$ cat src/rtl/quarter_cycle_delay.sv
// quarter_cycle_delay
//   Programmable sample-delay line. For each new sample it presents the
//   current sample together with the sample D samples earlier, giving a
//   90-degree shifted copy when D = samples-per-cycle / 4.
//
// Ports
//   dclk       in   1   clock, rising edge
//   rst        in   1   synchronous active-high reset
//   sample_en  in   1   strobe: vin holds a new sample
//   vin        in   M   signed input sample
//   delay_cfg  in   AW  requested delay D in samples (0 is clamped to 1)
//   cfg_load   in   1   strobe: latch delay_cfg and restart priming
//   vout_0     out  M   current sample, aligned with vout_d
//   vout_d     out  M   sample delayed by D samples
//   out_valid  out  1   one-cycle pulse when vout_0/vout_d update
//   primed     out  1   level: buffer holds at least D samples
module quarter_cycle_delay #(
  parameter int unsigned M             = 14,
  parameter int unsigned AW            = 6,
  parameter int unsigned DEFAULT_DELAY = 50
) (
  input  logic          dclk,
  input  logic          rst,
  input  logic          sample_en,
  input  logic [M-1:0]  vin,
  input  logic [AW-1:0] delay_cfg,
  input  logic          cfg_load,
  output logic [M-1:0]  vout_0,
  output logic [M-1:0]  vout_d,
  output logic          out_valid,
  output logic          primed
);

  localparam int unsigned DEPTH = 2 ** AW;

  typedef enum logic {
    ST_FILL = 1'b0,
    ST_RUN  = 1'b1
  } state_e;

  state_e        state_q, state_d;

  logic [M-1:0]  mem_q [DEPTH];
  logic [AW-1:0] wr_ptr_q, wr_ptr_d;
  logic [AW-1:0] fill_cnt_q, fill_cnt_d;
  logic [AW-1:0] dly_q, dly_d;
  logic [AW-1:0] rd_addr;

  logic [M-1:0]  vout_0_q, vout_0_d;
  logic [M-1:0]  vout_d_q, vout_d_d;
  logic          out_valid_q, out_valid_d;
  logic          primed_q, primed_d;

  // A sample that produces output: already running, or the sample that
  // completes priming. A cfg_load in the same cycle always restarts the fill.
  logic          fill_done;
  logic          run_sample;

  // Modulo-DEPTH subtraction; D <= DEPTH-1 keeps rd_addr away from wr_ptr_q.
  assign rd_addr    = AW'(wr_ptr_q - dly_q);
  assign fill_done  = (fill_cnt_q == dly_q);
  assign run_sample = sample_en && !cfg_load &&
                      ((state_q == ST_RUN) || fill_done);

  // State register
  always_ff @(posedge dclk) begin
    if (rst) begin
      state_q <= ST_FILL;
    end else begin
      state_q <= state_d;
    end
  end

  // Next-state logic
  always_comb begin
    state_d = state_q;
    if (cfg_load) begin
      state_d = ST_FILL;
    end else if (sample_en && (state_q == ST_FILL) && fill_done) begin
      state_d = ST_RUN;
    end
  end

  // Output next values
  always_comb begin
    vout_0_d    = vout_0_q;
    vout_d_d    = vout_d_q;
    out_valid_d = 1'b0;
    primed_d    = (state_d == ST_RUN);
    if (run_sample) begin
      vout_0_d    = vin;
      vout_d_d    = mem_q[rd_addr];
      out_valid_d = 1'b1;
    end
  end

  // Pointer, fill counter and delay next values
  always_comb begin
    wr_ptr_d   = wr_ptr_q;
    fill_cnt_d = fill_cnt_q;
    dly_d      = dly_q;
    if (sample_en) begin
      wr_ptr_d = AW'(wr_ptr_q + 1'b1);
    end
    if (cfg_load) begin
      dly_d      = (delay_cfg == '0) ? AW'(1) : delay_cfg;
      // A sample arriving with cfg_load is the first of the new fill.
      fill_cnt_d = sample_en ? AW'(1) : '0;
    end else if (sample_en && (state_q == ST_FILL) && !fill_done) begin
      fill_cnt_d = AW'(fill_cnt_q + 1'b1);
    end
  end

  // Control and output registers
  always_ff @(posedge dclk) begin
    if (rst) begin
      wr_ptr_q    <= '0;
      fill_cnt_q  <= '0;
      dly_q       <= AW'(DEFAULT_DELAY);
      vout_0_q    <= '0;
      vout_d_q    <= '0;
      out_valid_q <= 1'b0;
      primed_q    <= 1'b0;
    end else begin
      wr_ptr_q    <= wr_ptr_d;
      fill_cnt_q  <= fill_cnt_d;
      dly_q       <= dly_d;
      vout_0_q    <= vout_0_d;
      vout_d_q    <= vout_d_d;
      out_valid_q <= out_valid_d;
      primed_q    <= primed_d;
    end
  end

  // Sample buffer; contents are don't-care after reset, so no reset here.
  always_ff @(posedge dclk) begin
    if (sample_en) begin
      mem_q[wr_ptr_q] <= vin;
    end
  end

  assign vout_0    = vout_0_q;
  assign vout_d    = vout_d_q;
  assign out_valid = out_valid_q;
  assign primed    = primed_q;

endmodule
$ cat config.mk
export PLATFORM = ihp-sg13g2
export DESIGN_NAME = quarter_cycle_delay
export DESIGN_NICKNAME = d
export VERILOG_FILES = /design/src/rtl/quarter_cycle_delay.sv
export SDC_FILE = /design/constraint.sdc
export NUM_CORES = 1
export LEC_CHECK = 0
export CORE_MARGIN = 22
export CORE_UTILIZATION = 30
export CTS_CLUSTER_SIZE = 5
export DETAILED_ROUTE_END_ITERATION = 10
export DONT_BUFFER_PORTS = 1
export PLACE_DENSITY = 0.45
export SLEW_MARGIN = 40
export SYNTH_ARGS = -nofsm -noshare
export SYNTH_HDL_FRONTEND = slang
export SYNTH_SLANG_ARGS = --single-unit
$ cat constraint.sdc
create_clock -name dclk -period 2 [get_ports dclk]
set_input_delay 0.1 -clock dclk [delete_from_list [all_inputs] [get_ports dclk]]
set_output_delay 0.1 -clock dclk [all_outputs]
set_load 0.01 [all_outputs]
Word level (Yosys, flattened, before mapping)
Memory sizes are Yosys's and may differ from the RTL's. A register that Yosys moved wholly into a read port is not among the register bits. Cells that the tools add are included.

Bits in registers: 34. RAM bits: 896. Output and inout bits: 30. Word-level logic and storage cells: 31. Memories kept: 1.

$add $sub $neg: 3. Eq/ne operators: 1. Mux-type cells: 8. Bitwise logic cells: 1. Reduce and logical (&&, ||, !) cells: 11.

Memory list: mem_q (depth 64, width 14, rd ports 1, clocked after memory_dff 1, write ports 1, line 43) `logic [M-1:0] mem_q [DEPTH];`.

Operators by type and width (number): 6-bit 2-to-1 mux (3); 6-bit by 1-bit adder with 6-bit output (second input constant) (2); 6-bit == test (1); 6-bit logical NOT (1); 6-bit subtractor (1); 1-bit logical AND (5); 1-bit 2-to-1 mux (5); 1-bit logical NOT (2); 2-bit nonzero test (1); 2-bit OR reduction (1); 1-bit logical OR (1); 1-bit inverter (1).

Depth between registers and ports, before layout
Gate-level depths: netlist of the first run.

Word-level depth: 5. Mapped depth: 12. Depth with buffers taken out: 9.

Least setup slack after synthesis of the first run
Ideal clock, no wire load.

Path type: flip-flop to flip-flop. Start point: reg dly_q[1]. End point: reg vout_d_q[12] (netlist: vout_d[12]) (read register of mem_q). Setup time: 0.129 ns. Arrival time: 1.529 ns. Setup slack: 0.343 ns. Stages on the path, launching flop included: 13. Buffers on the path: 3. Cells stage by stage: dfrbpq_1 > buf_8 > nand2b_2 > a221oi_1 > nor3_1 > or3_2 > xor2_1 > buf_8 > buf_16 > mux2_1 > a221oi_1 > a221oi_1 > o21ai_1.

Word-level cells in the longest chain between the ends: 3.

RTL lines: start: declaration (line 46) `logic [AW-1:0] dly_q, dly_d;`; start signal: assignment (line 119) `dly_q <= AW'(DEFAULT_DELAY);`; start signal: assignment (line 127) `dly_q <= dly_d;`; branches (longest 3 deep; another with 6-bit subtractor); end: declaration (line 50) `logic [M-1:0] vout_d_q, vout_d_d;`.

Parallel ways; which one is timed is not known. A chain may end at the register's enable or synchronous reset.

Worst setup path after layout of the first run
Start point: reg dly_q[1]. End point: reg vout_d_q[2] (netlist: vout_d[2]) (read register of mem_q).

Same word-level chain as after synthesis.

==> flow_metrics.py, run 1 <==
metrics = {
    "sta": {
        "slew_headroom_pct": 80.40,
        "layout_min_cycle_time_ns": 1.986,
        "fanout_violations": 1,
        "holdWs_ns": 0.1526,
        "worstMarginPinSlew_ns": 0.4914,
        "fin_crit_sh_pct": 99.31,
        "final-setup-viol-count": 0,
        "finClkSkew_ns": 0.01243,
        "fmax_mhz": 503.5,
        "finalMaxSlewViolations": 0,
        "finalHoldViolations": 0,
        "postLayoutSetupSlackWorst_ns": 0.01380,
        "rsz0062_at_grt": "true",
    },
    "clock_network": {
        "clock_sinks": 944,
        "cts_tree": "built",
        "clock_path_buffers": 4,
        "cts_root_buf": "buf_16",
        "clkLatencyLatePin_ns": 0.43,
        "numCtsBuffers": 238,
        "h-tree-depth": 5,
        "clk_pin_slew_ns": 0.02,
    },
    "grt": {
        "grt_use_total_pct": 7.207,
        "grt_pass1_vias": 27939,
        "grt_overflow": 0,
        "grt_most_used_layer": "Metal2",
        "use_metal3_pct": 13.00,
        "grt_use_metal2_pct": 16.07,
        "grt_max_degree": 66,
        "grt_pass1_wl_um": 246300,
        "grt_use_metal4_pct": 0,
        "antenna_found_initial": 17,
    },
    "critical_path": {
        "crit_path_start_kind": "flip-flop",
        "regToRegSetupSlack_ns": 0.01,
        "crit_fanout": 6,
        "path_class": "flip-flop to flip-flop",
        "reg2reg_depth": 12,
        "reg2reg_from": "dly_q[1]",
        "critPathArrivalTime_ns": 2.29,
        "r2r_end": "vout_d[2]",
        "required_ns": 2.30,
        "crit_path_end_kind": "flip-flop",
    },
    "floorplanning": {
        "ioPinCount": 54,
        "die_w_um": 559.1,
        "taps": 0,
        "initial_core_util_pct": 30.09,
        "fp.dieArea_um2": 312600,
        "die_h_um": 559.1,
        "core_um2": 264500,
        "floorplan.rows": 136,
    },
    "synthesis": {
        "synthFlopType": "dfrbpq_1",
        "synth_xor_area_share_pct": 0.5106,
        "ys_seq_elements": 944,
        "synthSimpleGateAreaFrac_pct": 2.266,
        "synth-seq-area-share_pct": 58.10,
        "yosysUniqueCellTypes": 34,
        "syn_area_um2": 79590,
        "synth_area_leader_cell": "dfrbpq_1",
        "synth-compound-area-share_pct": 1.133,
        "yosysTopAreaCellShare_pct": 58.10,
        "yosysWarnings": 1,
        "synth_area_leaders": "dfrbpq_1, mux2_1, mux4_1, buf_1, buf_2",
        "avgSynthCellArea_um2": 27.68,
        "synth_comb_area_leader": "multiplexers",
        "synth_mux_area_share_pct": 34.03,
        "netlist_instances": 2875,
    },
    "status": {
        "violations": "max-fanout violations",
        "status": "finished with violations",
    },
    "detailed_routing": {
        "wirelength_um": 185800,
        "viasPerCell": 5.795,
        "ant_nets": 0,
        "vias": 25167,
        "drt-pass1-iter-count": 4,
        "route.detailed.drc": 0,
        "drt-initial-drc-count": 828,
        "wl_per_cell_um": 42.78,
    },
    "placement": {
        "dpl_worst_slack_ns": -0.1988,
        "routabilityCongestion": 0.4669,
        "hpwl_um": 117400,
        "io_buffer_count": 0,
        "dp.cells": 3843,
    },
    "finish": {
        "nFillCells": 15541,
        "syn_to_final_growth_pct": 28.68,
        "multi_input_area_um2": 30250,
        "layout_commonest_cell": "mux2_1",
        "nNetsFinal": 4345,
        "final_cell_mix": "mux2_1, tiehi, dfrbpq_1, buf_1, buf_16",
        "layout-drive-gt1-share_pct": 12.38,
        "stdcell_count": 4343,
        "ff_latch_area_um2": 46250,
    },
    "pwr": {
        "ir_worst_vdd_uv": 12890,
        "power_density_nw_per_um2": 545.4,
        "leakagePower_uw": 10.93,
    },
    "hold_path": {
        "hold_path_class": "primary input to flip-flop",
        "min_to": "vout_d[0]",
        "worstHoldStart": "cfg_load",
        "hold_depth": 4,
    },
    "flow_run": {
        "max_cap_viol_count": 0,
    },
}
-- cell type report --
class | instances | area share, %
Timing Repair Buffer | 621 | 7.786
Clock buffer | 241 | 10.67
Inverter | 8 | 0.04429
Antenna cell | 20 | 0.1063
Sequential cell | 944 | 45.16
Tie cell | 944 | 6.689
Clock inverter | 1 | 0.005315
Multi-Input combinational cell | 1564 | 29.54
-- worst max path at each step --
stage | startpoint | to | slack (ns)
floorplan | dly_q[1] | vout_d[12] | 0.34
global placement | dly_q[0] | vout_d[6] | -0.22
detailed placement | dly_q[0] | vout_d[6] | -0.20
CTS | dly_q[0] | vout_d[6] | -0.02
global route | dly_q[1] | vout_d[6] | -0.12
finish | dly_q[1] | vout_d[2] | 0.01
-- layer usage --
metal	wire length (µm)	part of all wire, %	up-vias
Metal2	93400	50	11497
Metal4	1859	1.0	30
Metal3	90270	49	134
Metal1	-	-	13506
Metal5	250	0.13	-
-- critical path: stages (launching register included) --
cell	delay [ns]
dfrbpq_2	0.19
nand2b_2	0.11
a221oi_1	0.19
nor3_1	0.07
or3_2	0.21
xor2_1	0.18
buf_8	0.14
nor2_2	0.06
buf_8	0.09
buf_8	0.08
a22oi_1	0.28
and3_1	0.20
o21ai_1	0.05
-- metrics by stage --
| stage | utilization (%) | power, µW | instance area (µm²) | TNS, ns |
|---|---|---|---|---|
| after global placement | 33.45 | 30650 | 88500 | -0.8944 |
| after detailed placement | 33.45 | 30650 | 88500 | -0.9981 |
| after CTS | 38.02 | 55820 | 100600 | -0.03048 |
| after floorplan | - | 29610 | 86440 | 0 |
| final | 38.72 | 55860 | 102400 | 0 |
| after global routing | 38.71 | 57210 | 102400 | -0.8643 |
-- report_power, final --
part	internal [µW]	switching, µW	total [µW]
combinational	2940	1820	4770
clock	17500	7250	24700
sequential	26200	159	26400
total	46600	9230	55900
-- Yosys cell counts, types with 14 or more instances --
cell type,number
mux2_1,995
or2_1,14
nand2_1,59
mux4_1,237
nand2b_1,14
xor2_1,16
nor2_1,71
dfrbpq_1,944
o21ai_1,17
buf_2,114
buf_1,223
a21oi_1,26
a22oi_1,42
-- cell families after synthesis --
kind of cell | Yosys count
flip-flops | 944
AND/OR/NAND/NOR | 215
XOR/XNOR | 28
buffers and inverters | 366
multiplexers | 1232
AO/OA/AOI/OAI | 89
other | 1
-- flip-flops by register name, indices dropped and copies added, names as in the netlist --
| register | count |
|---|---|
| dly_q | 6 |
| vout_0 | 14 |
| primed | 1 |
| wr_ptr_q | 6 |
| fill_cnt_q | 6 |
| mem_q | 896 |
| out_valid | 1 |
| vout_d | 14 |
-- timing repair --
action / CTS / global route
setup buffers: 14 / 19
pin swaps: 23 / 39
hold buffers: 48 / 0
hold endpoints to repair: 781 / 0
resized for setup: 39 / 65
setup endpoints to repair: 14 / 22
Note: power is estimated with default switching activity, not from simulation.
==> run 2: changes to the inputs <==
--- a/config.mk
+++ b/config.mk
@@ -5,12 +5,14 @@
 export SDC_FILE = /design/constraint.sdc
 export NUM_CORES = 1
 export LEC_CHECK = 0
+export ABC_AREA = 1
 export CORE_MARGIN = 22
 export CORE_UTILIZATION = 30
 export CTS_CLUSTER_SIZE = 5
 export DETAILED_ROUTE_END_ITERATION = 10
 export DONT_BUFFER_PORTS = 1
 export PLACE_DENSITY = 0.45
+export SETUP_SLACK_MARGIN = 0.5
 export SLEW_MARGIN = 40
 export SYNTH_ARGS = -nofsm -noshare
 export SYNTH_HDL_FRONTEND = slang
==> run 2 against run 1 <==
Net effect: critical path type unchanged; total power about the same; die area increased by 12%; first-iteration DRC count increased by 130%; hold slack got worse by 0.42 ns; critical endpoint is now vout_d[8]; sequential share of layout area decreased by 4.9 points; the flow finishes with violations (negative hold slack, max-fanout violations, negative setup slack).
==> flow_metrics.py, run 2 <==
metrics = {
    "clock_network": {
        "numCtsBuffers": 238,
        "cts_tree": "built",
        "clk_pin_slew_ns": 0.02,
        "holdBufCountCts": 20,
        "cts_root_buf": "buf_16",
        "clock_sinks": 944,
        "h-tree-depth": 5,
        "clkLatencyLatePin_ns": 0.44,
        "clock_path_buffers": 4,
    },
    "grt": {
        "grt_pass1_wl_um": 334600,
        "grt_overflow": 0,
        "grt_use_total_pct": 8.332,
        "grt_max_degree": 26,
        "antenna_found_initial": 9,
        "grt_pass1_vias": 44132,
    },
    "finish": {
        "syn_to_final_growth_pct": 27.22,
        "nFillCells": 19120,
        "largest_register": "mem_q",
        "layout-drive-gt1-share_pct": 13.44,
        "final_cell_mix": "nand2_1, o21ai_1, tiehi, dfrbpq_1, nand3_1",
        "nNetsFinal": 7852,
        "stdcell_count": 7831,
        "layout_commonest_cell": "nand2_1",
        "largest_reg_flops": 896,
        "fin_area_um2": 114900,
    },
    "critical_path": {
        "crit_path_start_kind": "flip-flop",
        "r2r_end": "vout_d[8]",
        "crit_path_start": "wr_ptr_q[0]",
        "regToRegSetupSlack_ns": -0.03,
        "required_ns": 2.32,
        "reg2reg_from": "wr_ptr_q[0]",
        "critPathArrivalTime_ns": 2.34,
        "reg2reg_depth": 15,
        "crit_fanout": 8,
        "crit_path_end_kind": "flip-flop",
        "path_class": "flip-flop to flip-flop",
    },
    "synthesis": {
        "synthTopCellsByCount": "nand2_1, o21ai_1, dfrbpq_1",
        "synth_area_leader_cell": "dfrbpq_1",
        "ys_seq_elements": 944,
        "synthFlopType": "dfrbpq_1",
        "avgSynthCellArea_um2": 14.89,
        "yosysUniqueCellTypes": 25,
        "yosysWarnings": 1,
        "netlist_instances": 6066,
        "post-synth-top-count-cell": "nand2_1",
        "yosysTopAreaCellShare_pct": 51.19,
        "synth-seq-area-share_pct": 51.19,
        "synth_area_leaders": "dfrbpq_1, nand2_1, o21ai_1, nand3_1, buf_8",
        "syn_area_um2": 90350,
    },
    "pwr": {
        "p_switching_uw": 10250,
        "power_frac_clock_pct": 44.4,
        "combPwrFrac_pct": 8.7,
        "seq_power_share_pct": 47.0,
        "p_total_uw": 55900,
        "power_density_nw_per_um2": 486.3,
        "netSwitchingFraction_pct": 18.33,
        "ir_worst_vdd_uv": 27380,
        "leakagePower_uw": 12.13,
        "intPower_uw": 45640,
    },
    "sta": {
        "postLayoutSetupSlackWorst_ns": -0.02571,
        "fanout_violations": 1,
        "fmax_mhz": 493.7,
        "layout_min_cycle_time_ns": 2.026,
        "worstMarginPinSlew_ns": 0.4832,
        "finClkSkew_ns": 0.01086,
        "holdWs_ns": -0.2676,
        "final-setup-viol-count": 3,
        "rsz0062_at_grt": "true",
        "slew_headroom_pct": 80.73,
        "fin_crit_sh_pct": 101.3,
        "finalHoldViolations": 23,
        "finalMaxSlewViolations": 0,
    },
    "hold_path": {
        "min_to": "vout_d[9]",
        "hold_path_class": "primary input to flip-flop",
        "hold_depth": 1,
        "worstHoldStart": "rst",
    },
    "floorplanning": {
        "floorplan.rows": 144,
        "core_um2": 298600,
        "ioPinCount": 54,
        "taps": 0,
        "initial_core_util_pct": 30.25,
        "fp.dieArea_um2": 351400,
        "die_h_um": 592.8,
        "die_w_um": 592.8,
    },
    "detailed_routing": {
        "drt-initial-drc-count": 1895,
        "vias": 43344,
        "drt-pass1-iter-count": 5,
        "ant_nets": 0,
        "viasPerCell": 5.535,
        "wirelength_um": 231000,
        "route.detailed.drc": 0,
        "wl_per_cell_um": 29.49,
    },
    "placement": {
        "routabilityCongestion": 0.4883,
        "dp.cells": 7478,
        "io_buffer_count": 0,
        "hpwl_um": 177300,
        "place_area_um2": 100100,
    },
    "flow_run": {
        "max_cap_viol_count": 0,
    },
    "status": {
        "status": "finished with violations",
        "violations": "negative hold slack, max-fanout violations, negative setup slack",
    },
}
==> run 2: changes by cell type in the layout (fill, tap and decap cells not counted), sizes merged, moves of 19 or more <==
cell / change
buf: +567
dlygate4sd3: -28
inv: +97
nor3: +20
o21ai: +946
mux4: -237
antennanp: -19
a22oi: -37
a21oi: +28
nand3: +592
mux2: -995
nor2: -48
nand2: +2682
==> run 2: power by group through the flow <==
stage | logic (µW) | clock network, µW | registers (µW)
floorplan | 2710 | 0 | 26400
global placement | 4120 | 0 | 26400
detailed placement | 4140 | 0 | 26400
CTS | 4580 | 25000 | 26300
global route | 5310 | 25800 | 26300
finish | 4840 | 24800 | 26300
==> run 2: kinds of logic after synthesis <==
kind of cell / synth area share [%]
buffers and inverters: 9.606
other: 0.008033
XOR/XNOR: 0.1928
AO/OA/AOI/OAI: 10.35
flip-flops: 51.19
AND/OR/NAND/NOR: 28.65
==> run 2: worst max path at each step <==
stage                             to  slack, ns  cells after the start
after floorplan           vout_d[10]       0.60                     16
after global placement     vout_d[8]      -0.25                     16
after detailed placement  vout_d[12]      -0.27                     17
after CTS                 vout_d[12]      -0.05                     17
after global routing       vout_d[6]      -0.16                     20
final                      vout_d[8]      -0.03                     15
==> run 2: layout make-up <==
class / instances / area, µm² / area share (%)
clock buffers: 241 / 10930 / 9.511
clock inverters: 1 / 5.443 / 0.004736
flip-flops and latches: 944 / 46260 / 40.24
tie cells: 944 / 6851 / 5.961
diodes: 1 / 5.443 / 0.004736
inverters: 105 / 607.8 / 0.5288
repair buffers: 1160 / 14150 / 12.31
multi-input cells: 4435 / 36130 / 31.43
==> run 2: timing repair <==
item	in CTS	in global routing
setup endpoints to repair	396	672
resized for setup	201	314
setup buffers	48	42
hold endpoints to repair	61	23
pin swaps	91	125
==> run 2: stage by stage <==
step	setup TNS (ns)	hold WS, ns	setup WS (ns)	utilization [%]
after floorplan	0	0.2352	0.5987	-
after global placement	-1.433	0.1991	-0.2477	33.48
after detailed placement	-2.519	0.1993	-0.2712	33.50
after CTS	-0.2237	-0.3438	-0.05206	37.84
after global routing	-1.817	-0.3252	-0.1628	38.49
final	-0.04523	-0.2676	-0.02571	38.49
==> run 2: worst max-delay path, stage by stage, from the launching register on <==
cell      delay (ns)
dfrbpq_2        0.22
inv_4           0.05
nand2_2         0.07
a21oi_2         0.10
xnor2_1         0.10
buf_1           0.11
buf_4           0.13
buf_8           0.11
buf_2           0.12
nand2_2         0.05
nand3_1         0.19
buf_4           0.14
nand3_1         0.05
nand3_1         0.28
nand3_1         0.13
a21oi_2         0.08
==> run 2: layer usage <==
| metal | vias up | global-route usage, % | wire, µm |
|---|---|---|---|
| Metal3 | 656 | 14.84 | 111600 |
| Metal2 | 19725 | 18.51 | 112800 |
| Metal1 | 22953 | - | - |
| Metal4 | 10 | 0.2855 | 6495 |
| Metal5 | - | 0 | 48 |
